<file path="config.mk">
export PLATFORM = ihp-sg13g2
export DESIGN_NAME = nonce_result_collector
export DESIGN_NICKNAME = d
export VERILOG_FILES = /design/src/rtl/miner_result_pkg.sv /design/src/rtl/lowest_set_encoder.sv /design/src/rtl/nonce_result_collector.sv
export SDC_FILE = /design/constraint.sdc
export NUM_CORES = 1
export LEC_CHECK = 0
export ABC_AREA = 1
export BUFFER_PORTS_ARGS = -buffer_cell sg13g2_buf_2
export CAP_MARGIN = 20
export CORE_AREA = 18 18 139 142
export DETAILED_ROUTE_END_ITERATION = 10
export DIE_AREA = 0 0 157 160
export SLEW_MARGIN = 20
export SYNTH_ARGS = -nofsm -noshare
export SYNTH_HDL_FRONTEND = slang
export SYNTH_HIERARCHICAL = 1
export SYNTH_SLANG_ARGS = --single-unit
</file>
<file path="constraint.sdc">
create_clock -name clk -period 3.2 [get_ports clk]
set_input_delay 0.48 -clock clk [delete_from_list [all_inputs] [get_ports clk]]
set_output_delay 0.48 -clock clk [all_outputs]
set_load 0.03 [all_outputs]
</file>
<file path="src/rtl/miner_result_pkg.sv">
// Shared types and helpers for the miner result path.
package miner_result_pkg;

    localparam int unsigned NONCE_W = 32;

    typedef logic [NONCE_W-1:0] nonce_t;

    // Index width for n items, never narrower than one bit.
    function automatic int unsigned idx_width(input int unsigned n);
        int unsigned w;
        w = $clog2(n);
        return (w < 1) ? 1 : w;
    endfunction

endpackage

</file>
<file path="src/rtl/lowest_set_encoder.sv">
// Combinational priority encoder: index of the lowest set bit plus any/multi flags.
module lowest_set_encoder
    import miner_result_pkg::*;
#(
    parameter int unsigned N = 4,
    parameter int unsigned W = idx_width(N)
) (
    input  logic [N-1:0] bits_i,
    output logic [W-1:0] idx_o,
    output logic         any_o,
    output logic         multi_o
);

    logic seen;

    always_comb begin
        idx_o   = '0;
        any_o   = 1'b0;
        multi_o = 1'b0;
        seen    = 1'b0;
        // Descending scan so the lowest set bit is the last one written.
        for (int i = N - 1; i >= 0; i--) begin
            if (bits_i[i]) begin
                idx_o = W'(i);
            end
        end
        for (int i = 0; i < N; i++) begin
            if (bits_i[i]) begin
                if (seen) begin
                    multi_o = 1'b1;
                end
                seen  = 1'b1;
                any_o = 1'b1;
            end
        end
    end

endmodule

</file>
<file path="src/rtl/nonce_result_collector.sv">
// Collects lockstep core hits, rebuilds the winning nonce and offers it over valid/ready.
// Optional hit_count output enabled by NONCE_RESULT_HIT_COUNT_EN.
module nonce_result_collector #(
    parameter int unsigned NUM_CORES = 4,
    parameter int unsigned NONCE_W   = miner_result_pkg::NONCE_W
) (
    input  logic                                                   clk,
    input  logic                                                   rst,
    input  logic [NUM_CORES-1:0]                                   core_valid,
    input  logic [NUM_CORES-1:0]                                   core_newblock,
    input  logic [NUM_CORES-1:0]                                   core_success,
    input  logic [NUM_CORES*miner_result_pkg::idx_width(NUM_CORES)-1:0] core_prefix,
    output logic                                                   result_valid,
    input  logic                                                   result_ready,
    output logic [NONCE_W-1:0]                                     result_nonce,
    output logic                                                   result_multi,
    output logic                                                   overflow,
    output logic                                                   exhausted,
    output logic                                                   lockstep_err
`ifdef NONCE_RESULT_HIT_COUNT_EN
   ,output logic [15:0]                                            hit_count
`endif
);

    localparam int unsigned IDX_W = miner_result_pkg::idx_width(NUM_CORES);
    localparam int unsigned CNT_W = NONCE_W - IDX_W;

    logic                 iter, nb, hit, xfer;
    logic [CNT_W-1:0]     iter_q, iter_d, used_cnt;
    logic                 valid_q, valid_d, multi_q, multi_d;
    logic                 ovf_q, ovf_d, exh_q, exh_d, lock_q, lock_d;
    logic [NONCE_W-1:0]   nonce_q, nonce_d;
    logic [NUM_CORES-1:0] succ;
    logic [IDX_W-1:0]     win_idx, win_prefix;
    logic                 succ_any, succ_multi;

    assign iter     = core_valid[0];
    assign nb       = iter & core_newblock[0];
    assign used_cnt = nb ? '0 : iter_q;
    assign succ     = iter ? core_success : '0;
    assign hit      = iter & succ_any;
    assign xfer     = valid_q & result_ready;

    lowest_set_encoder #(
        .N (NUM_CORES),
        .W (IDX_W)
    ) u_enc (
        .bits_i  (succ),
        .idx_o   (win_idx),
        .any_o   (succ_any),
        .multi_o (succ_multi)
    );

    always_comb begin
        win_prefix = '0;
        for (int i = 0; i < NUM_CORES; i++) begin
            if (win_idx == IDX_W'(i)) begin
                win_prefix = core_prefix[i*IDX_W +: IDX_W];
            end
        end
    end

    always_comb begin
        iter_d = iter_q;
        exh_d  = 1'b0;
        lock_d = lock_q;
        if (iter) begin
            iter_d = used_cnt + CNT_W'(1);
            exh_d  = &used_cnt;
        end
        if ((|core_valid) && !(&core_valid)) begin
            lock_d = 1'b1;
        end
        if (iter && (|core_newblock) && !(&core_newblock)) begin
            lock_d = 1'b1;
        end
    end

    // Order matters: transfer and newblock flush empty the slot before the hit decides.
    always_comb begin
        valid_d = valid_q;
        nonce_d = nonce_q;
        multi_d = multi_q;
        ovf_d   = ovf_q;
        if (xfer) begin
            valid_d = 1'b0;
        end
        if (nb) begin
            valid_d = 1'b0;
            ovf_d   = 1'b0;
        end
        if (hit) begin
            if (valid_d) begin
                ovf_d = 1'b1;
            end else begin
                valid_d = 1'b1;
                nonce_d = {used_cnt, win_prefix};
                multi_d = succ_multi;
            end
        end
    end

    always_ff @(posedge clk or negedge rst) begin
        if (!rst) begin
            iter_q  <= '0;
            valid_q <= 1'b0;
            nonce_q <= '0;
            multi_q <= 1'b0;
            ovf_q   <= 1'b0;
            exh_q   <= 1'b0;
            lock_q  <= 1'b0;
        end else begin
            iter_q  <= iter_d;
            valid_q <= valid_d;
            nonce_q <= nonce_d;
            multi_q <= multi_d;
            ovf_q   <= ovf_d;
            exh_q   <= exh_d;
            lock_q  <= lock_d;
        end
    end

    assign result_valid = valid_q;
    assign result_nonce = nonce_q;
    assign result_multi = multi_q;
    assign overflow     = ovf_q;
    assign exhausted    = exh_q;
    assign lockstep_err = lock_q;

`ifdef NONCE_RESULT_HIT_COUNT_EN
    logic [15:0] hc_q, hc_d;

    always_comb begin
        hc_d = hc_q;
        if (nb) begin
            hc_d = '0;
        end
        if (hit && (hc_d != 16'hFFFF)) begin
            hc_d = hc_d + 16'd1;
        end
    end

    always_ff @(posedge clk or negedge rst) begin
        if (!rst) begin
            hc_q <= '0;
        end else begin
            hc_q <= hc_d;
        end
    end

    assign hit_count = hc_q;
`endif

endmodule

</file>
## After elaboration in Yosys (flattened, before gate mapping)

Index checks and enable logic that the tools add are counted.

- Bitwise logic cells: 4
- Add/subtract/negate cells: 1
- Muxes and demuxes: 29
- Reduce and logical (&&, ||, !) cells: 13
- Eq/ne operators: 3

Operator list:

| operator | number |
|---|---|
| adder 30 x 1 -> 30 bit, second input constant | 1 |
| two-way mux 30 bit | 1 |
| AND reduction 30 bit | 1 |
| two-way mux 1 bit | 19 |
| two-way mux 2 bit | 8 |
| AND reduction 4 bit | 2 |
| OR reduction 4 bit | 2 |
| equality test 2 bit, second input constant | 2 |
| two-way mux 4 bit | 1 |
| bitwise AND 1 bit | 3 |
| logical AND 1 bit | 3 |
| equality test 2 x 1 -> 1 bit, second input constant | 1 |
| logical NOT 1 bit | 2 |
| logical NOT 2 bit | 1 |
| AND reduction 2 bit | 1 |
| nonzero test 2 bit | 1 |
| inverter 1 bit | 1 |

- Logic and storage cells: 57
- Input bits: 23
- Output and inout bits: 37
- Bits in registers: 67

## Longest topological paths before layout

Gate-level depths: netlist (run 1).

- Word-level depth: 10
- Depth in mapped cells: 13
- Gate-level depth less buffers: 10

## Hierarchy

Netlist (run 1), hierarchy kept.

By module, submodules not included:

| module | area an instance (µm²) | cells each | sequential area each (µm²) | times used |
|---|---|---|---|---|
| nonce_result_collector | 5573.8 | 326 | 3282.2 | 1 |
| lowest_set_encoder | 103.4 | 13 | 0.0 | 1 |

## Worst setup path before layout (run 1)

OpenSTA, ideal clock, no wires.

- Path type: input -> register
- Start point: input port core_valid[0]
- End point: register iter_q[29]
- Stages on the path: 9
- Buffers on the path: 0
- Required time: 3.076 ns
- Setup time: 0.124 ns
- Data arrival time: 1.770 ns
- Path slack: 1.306 ns
- Path through: nand2_2 nand4_1 nor3_2 nand4_1 nor3_2 nand4_1 nor3_1 nand4_1 xnor2_1

- Longest elaborated chain between the ends: 3

Ends and longest elaborated chain:

| element | line | source |
|---|---|---|
| from (decl) | nonce_result_collector.sv:9 | `input logic [NUM_CORES-1:0] core_valid,` |
| bitwise AND 1 bit | nonce_result_collector.sv:38 | `assign nb = iter & core_newblock[0];` |
| two-way mux 30 bit | nonce_result_collector.sv:39 | `assign used_cnt = nb ? '0 : iter_q;` |
| adder 30 x 1 -> 30 bit | nonce_result_collector.sv:68 | `iter_d = used_cnt + CNT_W'(1);` |
| to (signal assigned) | nonce_result_collector.sv:113 | `iter_q <= iter_d;` |
| to (decl) | nonce_result_collector.sv:29 | `logic [CNT_W-1:0] iter_q, iter_d, used_cnt;` |

Parallel ways exist; a longest one is shown, timed or not.
A chain may end at the register's enable or synchronous reset.

## Worst setup path in the final report (run 1)

- Start point: input port core_newblock[0]
- End point: register iter_q[29]

- Longest elaborated chain between the ends: 3

Ends and longest elaborated chain:

| element | line | source |
|---|---|---|
| from (decl) | nonce_result_collector.sv:10 | `input logic [NUM_CORES-1:0] core_newblock,` |
| bitwise AND 1 bit | nonce_result_collector.sv:38 |  |
| two-way mux 30 bit | nonce_result_collector.sv:39 |  |
| adder 30 x 1 -> 30 bit | nonce_result_collector.sv:68 |  |

Every way passes these cells.

==> results of run 1 <==
## per-layer routing
metal,routed length [µm],global-route usage,part of all wire
Metal5,0,0,0
Metal4,52,0,0.0051
Metal3,4354,0.09006,0.43
Metal2,5803,0.1409,0.57
## area by class of cell
cell class                 count  share of cell area
sequential                    67              0.4842
multi-input combinational    220              0.3084
timing repair buffer          85              0.1071
clock buffer                  17             0.05782
inverter                      40             0.03212
clock inverter                13             0.01044
## how the worst min path moves through the flow
| stage | end | cells past startpoint | startpoint | slack (ns) |
|---|---|---|---|---|
| after detailed placement | iter_q[24]$_DFFE_PN0P_ | 1 | iter_q[24]$_DFFE_PN0P_ | 0.27 |
| final | lockstep_err$_DFFE_PN0P_ | 1 | lockstep_err$_DFFE_PN0P_ | 0.28 |
| after floorplan | iter_q[24]$_DFFE_PN0P_ | 1 | iter_q[24]$_DFFE_PN0P_ | 0.25 |
| after global placement | iter_q[24]$_DFFE_PN0P_ | 1 | iter_q[24]$_DFFE_PN0P_ | 0.26 |
| after global routing | exhausted$_DFF_PN0_ | 2 | iter_q[29]$_DFFE_PN0P_ | 0.30 |
| after CTS | iter_q[24]$_DFFE_PN0P_ | 1 | iter_q[24]$_DFFE_PN0P_ | 0.28 |
## where the power goes
group / total (mW) / switching (mW) / internal [mW]
Clock: 0.631 / 0.242 / 0.389
Combinational: 0.195 / 0.123 / 0.0716
Sequential: 1.24 / 0.0226 / 1.22
## stage by stage
stage	area, µm²	power (mW)	setup WS (ns)	hold slack (ns)
finish	6779	2.067	1.119	0.2822
CTS	6779	2.082	1.134	0.2804
floorplan	5677	1.368	1.306	0.2481
global placement	6316	1.446	0.8282	0.2593
global route	6779	2.135	0.8824	0.2972
detailed placement	6316	1.450	0.7729	0.2710
## flip-flops by register name, summed over array words and instances, names as in the netlist
name / count
iter_q: 30
exhausted: 1
lockstep_err: 1
result_nonce: 32
result_valid: 1
overflow: 1
result_multi: 1
## cells by family after synthesis
kind of cell	Yosys count	share of synthesized area
xor+xnor	12	0.03068
simple gates	148	0.2189
compound gates	49	0.08341
mux	11	0.03516
flops	67	0.5781
buf+inv	52	0.05369
## placed cells by master (no fill, tap or decap), drive strengths merged, types with 10 or more instances in the layout
master,instances
xnor2,10
nor2,28
nor3,15
dfrbpq,67
nand2,63
buf,102
o21ai,29
nand3,14
inv,53
a21oi,12
mux2,11
## worst reg2reg max path, stage delays in order, from the launching register on
cell and delay, ns:
dfrbpq_1 0.21, nand4_1 0.20, nor3_2 0.12, nand4_1 0.23, nor3_2 0.16, nand4_1 0.32
nor3_1 0.25, nand4_1 0.16, xnor2_1 0.12
==> key figures, run 1 <==
Outcome
  • Outcome: complete, but fails checks
  • Failing checks: fanout limit

Worst setup path
  • Worst path cell trace: buf_2, nand2_2, buf_1, nand2_1, nor2_1, nand4_1, nor3_2, nand4_1, nor3_1, nand4_1, xnor2_1
  • Worst path max stage delay: roughly 0.32 ns
  • CP bufs+invs: 2
  • Crit Path Category: input port to register
  • Critical path arrival: 2.30 ns
  • FF-to-FF path depth: 8
  • CP startpoint kind: input port
  • Worst path depth: 11
  • Worst Path Max Fanout: 8
  • CP Capture Type: register
  • Slowest cell on the critical path: nand4_1
  • Reg2reg start: iter_q[1]$_DFFE_PN0P_
  • Family with the most delay on the worst path: simple AND/OR/NAND/NOR gates
  • Top cell by count, worst path: nand4_1
  • CP required: ~3.4 ns
  • Critical path startpoint: core_newblock[0]
  • Worst Setup EP: iter_q[29]$_DFFE_PN0P_
  • R2R setup slack: between 1 and 1.5 ns
  • FF-to-FF End: iter_q[29]$_DFFE_PN0P_

Floorplanning
  • Die Y: 160 µm
  • Die Width: approximately 160 µm
  • # rows: 32
  • Top Ports: 60
  • Num tapcells: 0
  • Starting density of the core: 0.3896
  • Die area: ~0.025 mm²
  • Core ar.: 0.01457 mm²

Routing
  • Antenna viol nets, final: 0
  • # DRC: 0
  • Routed vias: ~2.5k
  • DRT iter0 DRCs: 89
  • Routed WL: 10210 µm
  • Vias/cell: between 5 and 6
  • Routed len/inst: between 20 and 25 µm
  • Pre-antenna DRT Iters: 4

Timing
  • Worst-margin pin slew: roughly 0.33 ns
  • Slew Limit Fails: 0
  • Final worst path period need: roughly 2.1 ns
  • Max Freq: ~480 MHz
  • Setup TNS: 0 ns
  • Max-fanout violation count: 1
  • RSZ-0062 raised after global routing: no
  • Final setup fails: 0
  • Crit share post-route: 0.6504
  • Slew margin rel.: 0.8694
  • Setup Skew: 0.003683 ns
  • Final hold violation count: 0

Clock network
  • Deepest clock path buffer count: 2
  • Number of setup buffers added after CTS: 0
  • CTS resizes: 0
  • Num CTS Buffers: 17
  • Clock Latency Late Sink: 0.34 ns
  • Clock sinks: 67
  • # H-tree levels: 4
  • CTS hold repair buffers: 0
  • CTS tree: done
  • Root buf cell: buf_4
  • CTS clk-pin slew, worst paths: ~0.03 ns

Power and ir drop
  • Max IR drop VDD: 4.896 mV
  • LEAKAGE: around 520 nW
  • Cell Pwr Density: approximately 300 mW/mm²

Synth
  • Count leader, synth: dfrbpq_1
  • Post-synth net total: between 300 and 400
  • Yosys top cell by area: dfrbpq_1
  • Yosys Warn Count: 4
  • Flops & latches, synth: 67
  • Register area share after synthesis: 0.5781
  • Post-synth top flop: dfrbpq_1
  • Unique masters post-synth: 24
  • Commonest cells post-synth: dfrbpq_1 (67), nand2_1 (62), inv_1 (40)
  • Synth Cell Area: approximately 0.0057 mm²
  • Synth top area share: 0.5781
  • Top cells by area, synth: dfrbpq_1 (58%), nand2_1 (7.9%), o21ai_1 (4.6%), inv_1 (3.8%), mux2_1 (3.5%)
  • Synthesized area per cell: between 15 and 20 µm²
  • Cells after Synth: between 300 and 400

Flow run
  • Max-Cap Viols: 0

Finish
  • Fraction of layout instances using a drive strength above 1: 0.1878
  • Finished Core Util: 0.4651
  • Sequential cell area: roughly 0.0033 mm²
  • Fill cells: 875
  • N_diodes: 0
  • Multi-input gate area: between 0.002 and 0.0025 mm²
  • Area delta synth->final: 19.40%
  • NumNets Final: between 400 and 500
  • Layout Cells excl Fill: about 440

GRT
  • Vias in the first global route: 2568
  • Largest net degree at the start of global routing: 17
  • Initial antenna violation count: 0
  • Global-route wire length before repair: 15870 µm
  • Grt total ovfl: 0
  • GR Util All Layers: 0.05656

Placed design
  • GP Congestion: between 0.4 and 0.5
  • Placed cell count: between 400 and 500
  • I/O Buffers: a little under 60
  • DPL Wire Length: 7972 µm

Worst hold path
  • Hold Crit Class: register to register
No activity file was read; power rests on OpenSTA's default activity.
==> inputs of run 2 (changes only) <==
--- a/config.mk
+++ b/config.mk
@@ -5,12 +5,12 @@
 export SDC_FILE = /design/constraint.sdc
 export NUM_CORES = 1
 export LEC_CHECK = 0
-export ABC_AREA = 1
+export ABC_AREA = 0
 export BUFFER_PORTS_ARGS = -buffer_cell sg13g2_buf_2
 export CAP_MARGIN = 20
-export CORE_AREA = 18 18 139 142
+export CORE_AREA = 18 18 143 146
 export DETAILED_ROUTE_END_ITERATION = 10
-export DIE_AREA = 0 0 157 160
+export DIE_AREA = 0 0 161 164
 export SLEW_MARGIN = 20
 export SYNTH_ARGS = -nofsm -noshare
 export SYNTH_HDL_FRONTEND = slang
==> constraint.sdc (replaced) <==
create_clock -name clk -period 1.9 [get_ports clk]
set_input_delay 0.285 -clock clk [delete_from_list [all_inputs] [get_ports clk]]
set_output_delay 0.285 -clock clk [all_outputs]
set_load 0.03 [all_outputs]
==> key figures, run 2 <==
Clock network
  • CTS resizes: 0 (unchanged)
  • CTS hold repair buffers: 0 (unchanged)
  • Num CTS Buffers: 17 (unchanged)
  • Clock Latency Late Sink: 0.33 ns (about the same)
  • CTS clk-pin slew, worst paths: 0.03 ns (about the same)
  • Number of setup buffers added after CTS: 0 (unchanged)
  • CTS tree: done
  • Root buf cell: buf_4
  • Deepest clock path buffer count: 2 (unchanged)
  • Clock sinks: 67 (unchanged)
  • # H-tree levels: 4 (unchanged)

Timing
  • Slew Limit Fails: 0 (unchanged)
  • Setup Skew: 0.004996 ns (+0.001313 ns)
  • RSZ-0062 raised after global routing: no
  • Final setup margin: 0.3295 ns (-0.7892 ns)
  • Final hold violation count: 0 (unchanged)
  • Crit share post-route: 0.8266
  • Max-fanout violation count: 1 (unchanged)
  • Final setup fails: 0 (unchanged)
  • Slew margin rel.: 0.8612 (-0.008177)
  • Max Freq: between 600 and 700 MHz
  • Final worst path period need: ~1.6 ns
  • Worst-margin pin slew: 0.3479 ns (+0.02050 ns)
  • Hold Slack: 0.1808 ns (-0.1014 ns)
  • Setup TNS: 0 ns (unchanged)

Synth
  • Post-synth top flop: dfrbpq_1
  • Top cells by area, synth: dfrbpq_1 (54%), nand2_1 (9.8%), o21ai_1 (7.6%), a21oi_1 (2.7%), nand4_1 (2.3%)
  • Simple logic cell fraction of the synthesized area: 0.2434 (+0.02444)
  • Synth top area share: 0.5402 (-0.03798)
  • Synth Cell Area: 0.006076 mm² (+7.0%)
  • Commonest cells post-synth: nand2_1 (82), dfrbpq_1 (67), o21ai_1 (51)
  • Count leader, synth: nand2_1
  • Main combinational cell family by area after synthesis: simple AND/OR/NAND/NOR gates
  • Yosys Warn Count: 4 (unchanged)
  • Mux share of post-synthesis cell area: 0.03046 (-0.004698)
  • Cells after Synth: 365 (+7.7%)
  • Flops & latches, synth: 67 (unchanged)
  • Compound-Gate Fraction of Synth Area: 0.1260 (+0.04260)
  • Yosys top cell by area: dfrbpq_1
  • Register area share after synthesis: 0.5402 (-0.03798)
  • Synthesized area per cell: 16.65 µm² (-0.59%)
  • XOR/XNOR Fraction of Synth Area: 0.01433 (-0.01635)
  • Post-synth net total: 388 (+7.2%)
  • Unique masters post-synth: 32 (+33%)

Power and ir drop
  • LEAKAGE: 548.4 nW (+5.7%)
  • Combinational power share: 0.074 (-0.020)
  • Final Power: 3.326 mW (+61%)
  • Max IR drop VDD: 6.975 mV (+42%)
  • Cell Pwr Density: 461.8 mW/mm² (+51%)
  • Net switching power: 0.5946 mW (+54%)
  • Clock network fraction of total power: 0.321 (+0.016)
  • Internal Dissipation: 2.730 mW (+63%)
  • Sequential share of power: 0.605 (+0.004)
  • Sw frac: 0.1788 (-0.008539)

Routing
  • Routed len/inst: 23.46 µm (+1.6%)
  • Routed vias: 2781 (+11%)
  • Pre-antenna DRT Iters: 4 (unchanged)
  • Vias/cell: 5.855 (+3.0%)
  • # DRC: 0 (unchanged)
  • Routed WL: 11150 µm (+9.1%)
  • Antenna viol nets, final: 0 (unchanged)
  • DRT iter0 DRCs: 151 (+70%)

Worst setup path
  • Critical path arrival: 1.77 ns (-0.53 ns)
  • CP required: 2.10 ns (-1.32 ns)
  • CP Capture Type: register
  • Crit Path Category: register to register
  • Worst Path Max Fanout: 8 (unchanged)
  • CP startpoint kind: register

GRT
  • Vias in the first global route: 2871 (+12%)
  • GR Util All Layers: 0.05851 (+0.001942)
  • Global-route wire length before repair: 17710 µm (+12%)
  • Initial antenna violation count: 0 (unchanged)
  • Largest net degree at the start of global routing: 17 (unchanged)
  • Grt total ovfl: 0 (unchanged)

Finish
  • Max reg flops: 32 (unchanged)
  • NumNets Final: 487 (+7.3%)
  • Area delta synth->final: 18.51%
  • N_diodes: 0 (unchanged)
  • Finished Core Util: 0.4644 (-0.0007660)
  • Most frequent cells in the layout: nand2_1 (82), dfrbpq_1 (67), buf_2 (63)
  • Fraction of layout instances using a drive strength above 1: 0.1789 (-0.008835)
  • Most common cell after layout, fill and taps aside: nand2_1

Floorplanning
  • Num tapcells: 0 (unchanged)
  • Die Width: 161 µm (+2.5%)
  • Core ar.: 0.01551 mm² (+6.4%)
  • Starting density of the core: 0.3918 (+0.002267)
  • Top Ports: 60 (unchanged)
  • Die Y: 164 µm (+2.5%)
  • Die area: 0.02640 mm² (+5.1%)
  • # rows: 33 (+3.1%)

Placed design
  • GP Congestion: 0.4842 (-0.33%)
  • DPL Wire Length: 8531 µm (+7.0%)
  • Post-place setup slack: 0.2709 ns (-0.5020 ns)
  • I/O Buffers: 59 (unchanged)

Outcome
  • Outcome: complete, but fails checks
  • Failing checks: fanout limit

Worst hold path
  • Hold Crit Class: input port to register

Flow run
  • Max-Cap Viols: 0 (unchanged)
[run 2: cell types whose count changed in the layout (fill, tap and decap cells not counted), sizes merged, moves of 6 or more]
| cell | previous run | this run |
|---|---|---|
| inv | 53 | 27 |
| nor2 | 28 | 15 |
| or3 | 0 | 6 |
| a21oi | 12 | 18 |
| nand3 | 14 | 7 |
| nand2 | 63 | 82 |
| o21ai | 29 | 51 |
| and2 | 1 | 8 |
| buf | 102 | 118 |
[run 2: critical path, cell delays in order (launching register included)]
cell      delay, ns
dfrbpq_1       0.24
nand4_1        0.25
or2_1          0.20
or4_1          0.32
buf_1          0.19
or3_1          0.17
a21oi_1        0.07
[run 2: cells by family (layout without fill, tap and decap cells)]
family / count (synthesis) / in the layout
flops: 67 / 67
mux: 8 / 8
simple gates: 169 / 169
compound gates: 80 / 80
xor+xnor: 6 / 6
buf+inv: 35 / 145
[run 2: power groups by stage]
stage / logic [mW] / registers (mW) / clock network [mW]
after global placement: 0.245 / 2.03 / 0
after floorplan: 0.103 / 2.07 / 0
final: 0.247 / 2.01 / 1.07
after global routing: 0.272 / 2.01 / 1.14
after CTS: 0.250 / 2.01 / 1.09
after detailed placement: 0.249 / 2.03 / 0
[run 2: area by class of cell]
type                            count  area (µm²)
Clock inverter                     13       70.76
Clock buffer                       17       391.9
Fill cell                         952        8306
Timing Repair Buffer              101       863.7
Sequential cell                    67        3282
Multi-Input combinational cell    263        2517
Inverter                           14       76.20
[run 2: per-layer routing]
metal / GRT usage / vias to the layer above / wire, µm
Metal5: 0 / - / 0
Metal4: 0 / 0 / 57
Metal3: 0.08521 / 16 / 4512
Metal2: 0.1586 / 1244 / 6575
Metal1: - / 1521 / -
[run 2: path summary, 6_finish.rpt]
check,from,endpoint,slack (ns),depth (start not counted)
min,core_valid[2],lockstep_err$_DFFE_PN0P_,0.18,3
max reg2reg,iter_q[2]$_DFFE_PN0P_,iter_q[24]$_DFFE_PN0P_,0.33,6
max in group asynchronous,rst,overflow$_DFF_PN0_,1.13,3
min in group asynchronous,rst,result_nonce[26]$_DFFE_PN0P_,0.20,1
max,iter_q[2]$_DFFE_PN0P_,iter_q[24]$_DFFE_PN0P_,0.33,6
min reg2reg,result_nonce[20]$_DFFE_PN0P_,result_nonce[20]$_DFFE_PN0P_,0.28,2
[run 2: stage by stage]
stage	area [µm²]	instances
6_report	7201	475
5_1_grt	7201	475
4_1_cts	7201	475
3_5_place_dp	6739	445
3_3_place_gp	6739	445
2_1_floorplan	6076	365
==> inputs of run 3 (changes only) <==
==> constraint.sdc (replaced) <==
create_clock -name clk -period 1.4 [get_ports clk]
set_input_delay 0.21 -clock clk [delete_from_list [all_inputs] [get_ports clk]]
set_output_delay 0.21 -clock clk [all_outputs]
set_load 0.03 [all_outputs]
==> key figures, run 3 (synthesis results as in run 2) <==
Outcome
  • Outcome: complete, but fails checks
  • Failing checks: fanout limit

Clock network
  • # H-tree levels: 4 (unchanged)
  • CTS hold repair buffers: 0 (unchanged)
  • Num CTS Buffers: 17 (unchanged)
  • Number of setup buffers added after CTS: 0 (unchanged)
  • Clock sinks: 67 (unchanged)
  • Deepest clock path buffer count: 2 (unchanged)
  • Root buf cell: buf_4
  • Clock Latency Late Sink: 0.33 ns (about the same)
  • CTS clk-pin slew, worst paths: 0.03 ns (about the same)
  • CTS tree: done

GRT
  • GR Util All Layers: 0.06187 (+0.003366)
  • Grt total ovfl: 0 (unchanged)
  • Initial antenna violation count: 0 (unchanged)
  • Global-route wire length before repair: 18730 µm (+5.7%)
  • Largest net degree at the start of global routing: 17 (unchanged)
  • Vias in the first global route: 3027 (+5.4%)

Timing
  • Setup Skew: 0.003101 ns (-0.001895 ns)
  • Final worst path period need: 1.291 ns (-0.2797 ns)
  • Crit share post-route: 0.9220 (+0.09539)
  • Slew Limit Fails: 0 (unchanged)
  • Hold Slack: 0.09218 ns (-0.08863 ns)
  • Final hold violation count: 0 (unchanged)
  • Max Freq: 774.8 MHz (+22%)
  • Worst-margin pin slew: 0.3522 ns (+0.004238 ns)
  • RSZ-0062 raised after global routing: no
  • Slew margin rel.: 0.8595 (-0.001690)
  • Final setup fails: 0 (unchanged)
  • Max-fanout violation count: 1 (unchanged)

Floorplanning
  • Die area: 0.02640 mm² (unchanged)
  • Num tapcells: 0 (unchanged)
  • # rows: 33 (unchanged)
  • Core ar.: 0.01551 mm² (unchanged)
  • Top Ports: 60 (unchanged)
  • Starting density of the core: 0.3918 (unchanged)
  • Die Y: 164 µm (unchanged)
  • Die Width: 161 µm (unchanged)

Worst hold path
  • Hold path cells: 3 (unchanged)
  • Hold Path Origin: core_valid[2]
  • Hold Crit Class: input port to register
  • Hold Path End: lockstep_err$_DFFE_PN0P_

Routing
  • Routed WL: 11540 µm (+3.6%)
  • WL Metal4: 183 µm (+220%)
  • WL Metal3: 4800 µm (+6.4%)
  • # DRC: 0 (unchanged)
  • Pre-antenna DRT Iters: 5 (+1)
  • Vias/cell: 5.859 (about the same)
  • Antenna viol nets, final: 0 (unchanged)
  • DRT iter0 DRCs: 202 (+34%)
  • Top Metal Used: Metal4
  • Routed len/inst: 23.18 µm (-1.2%)
  • Routed vias: 2918 (+4.9%)
  • Metal2 Wirelength: 6559 µm (-0.24%)

Placed design
  • DPL Wire Length: 9011 µm (+5.6%)
  • GP Congestion: 0.4844 (about the same)
  • I/O Buffers: 59 (unchanged)

Finish
  • Most common cell after layout, fill and taps aside: nand2_1
  • N_diodes: 0 (unchanged)
  • Most frequent cells in the layout: nand2_1 (82), dfrbpq_1 (67), buf_2 (67)
  • Area delta synth->final: 22.54%
  • Fraction of layout instances using a drive strength above 1: 0.1908 (+0.01182)
  • NumNets Final: 510 (+4.7%)
  • Max reg flops: 32 (unchanged)

Power and ir drop
  • LEAKAGE: 540.4 nW (-1.5%)
  • Max IR drop VDD: 11.13 mV (+60%)
  • Final Power: 4.538 mW (+36%)
  • Cell Pwr Density: 609.5 mW/mm² (+32%)

Worst setup path
  • CP startpoint kind: register
  • Critical path arrival: 1.50 ns (-0.27 ns)
  • Crit Path Category: register to register
  • CP Capture Type: register
  • Reg2reg start: iter_q[15]$_DFFE_PN0P_
  • R2R setup slack: 0.11 ns (-0.22 ns)
  • FF-to-FF End: iter_q[28]$_DFFE_PN0P_
  • FF-to-FF path depth: 6 (unchanged)
  • Worst Path Max Fanout: 4 (-4)
  • CP required: 1.60 ns (-0.50 ns)

Flow run
  • Max-Cap Viols: 0 (unchanged)
run 3: repair_timing:
action                                  in CTS  in global routing
endpoints found under the hold margin        0                  0
resized for setup                            0                  0
endpoints found under the setup margin       0                  5
run 3: cell type report:
class	count	area (µm²)
clock buffers	17	391.9
clock inverters	13	70.76
fillers	924	8061
inverters	14	76.20
multi-input cells	263	2517
flip-flops and latches	67	3282
repair buffers	124	1109
run 3: metrics by stage:
step	utilization	TNS [ns]	cell area [µm²]	instances	worst slack [ns]
2_1_floorplan	-	0	6076	365	0.02247
3_3_place_gp	0.4494	0	6969	466	0.07416
3_5_place_dp	0.4503	-0.2613	6984	468	-0.04584
4_1_cts	0.4802	0	7446	498	0.07414
5_1_grt	0.4802	0	7446	498	0.008243
6_report	0.4802	0	7446	498	0.1093
run 3: worst max-delay path by stage:
stage          slack, ns  depth (start not counted)                    from                            to
2_1_floorplan       0.02                         11           core_valid[0]  result_nonce[10]$_DFFE_PN0P_
3_3_place_gp        0.07                         11           core_valid[0]  result_nonce[14]$_DFFE_PN0P_
3_5_place_dp       -0.05                         12           core_valid[0]  result_nonce[31]$_DFFE_PN0P_
4_1_cts             0.07                          6  iter_q[15]$_DFFE_PN0P_        iter_q[24]$_DFFE_PN0P_
5_1_grt            0.008                          6  iter_q[15]$_DFFE_PN0P_        iter_q[28]$_DFFE_PN0P_
6_report            0.11                          6  iter_q[15]$_DFFE_PN0P_        iter_q[28]$_DFFE_PN0P_
run 3: power breakdown:
group / switching, mW / internal [mW] / total, mW
logic: 0.217 / 0.149 / 0.367
clock network: 0.555 / 0.888 / 1.44
registers: 0.0374 / 2.69 / 2.73
run 3: critical path: stages, from the launching register on:
cell      delay [ns]
dfrbpq_1        0.18
and4_1          0.17
nand4_1         0.19
or4_1           0.27
buf_2           0.13
or3_1           0.15
a21oi_1         0.08
run 3: layer usage:
metal / vias to the layer above / GRT usage
Metal1: 1567 / -
Metal2: 1305 / 0.1630
Metal3: 46 / 0.09362
Metal4: 0 / 0
Metal5: - / 0
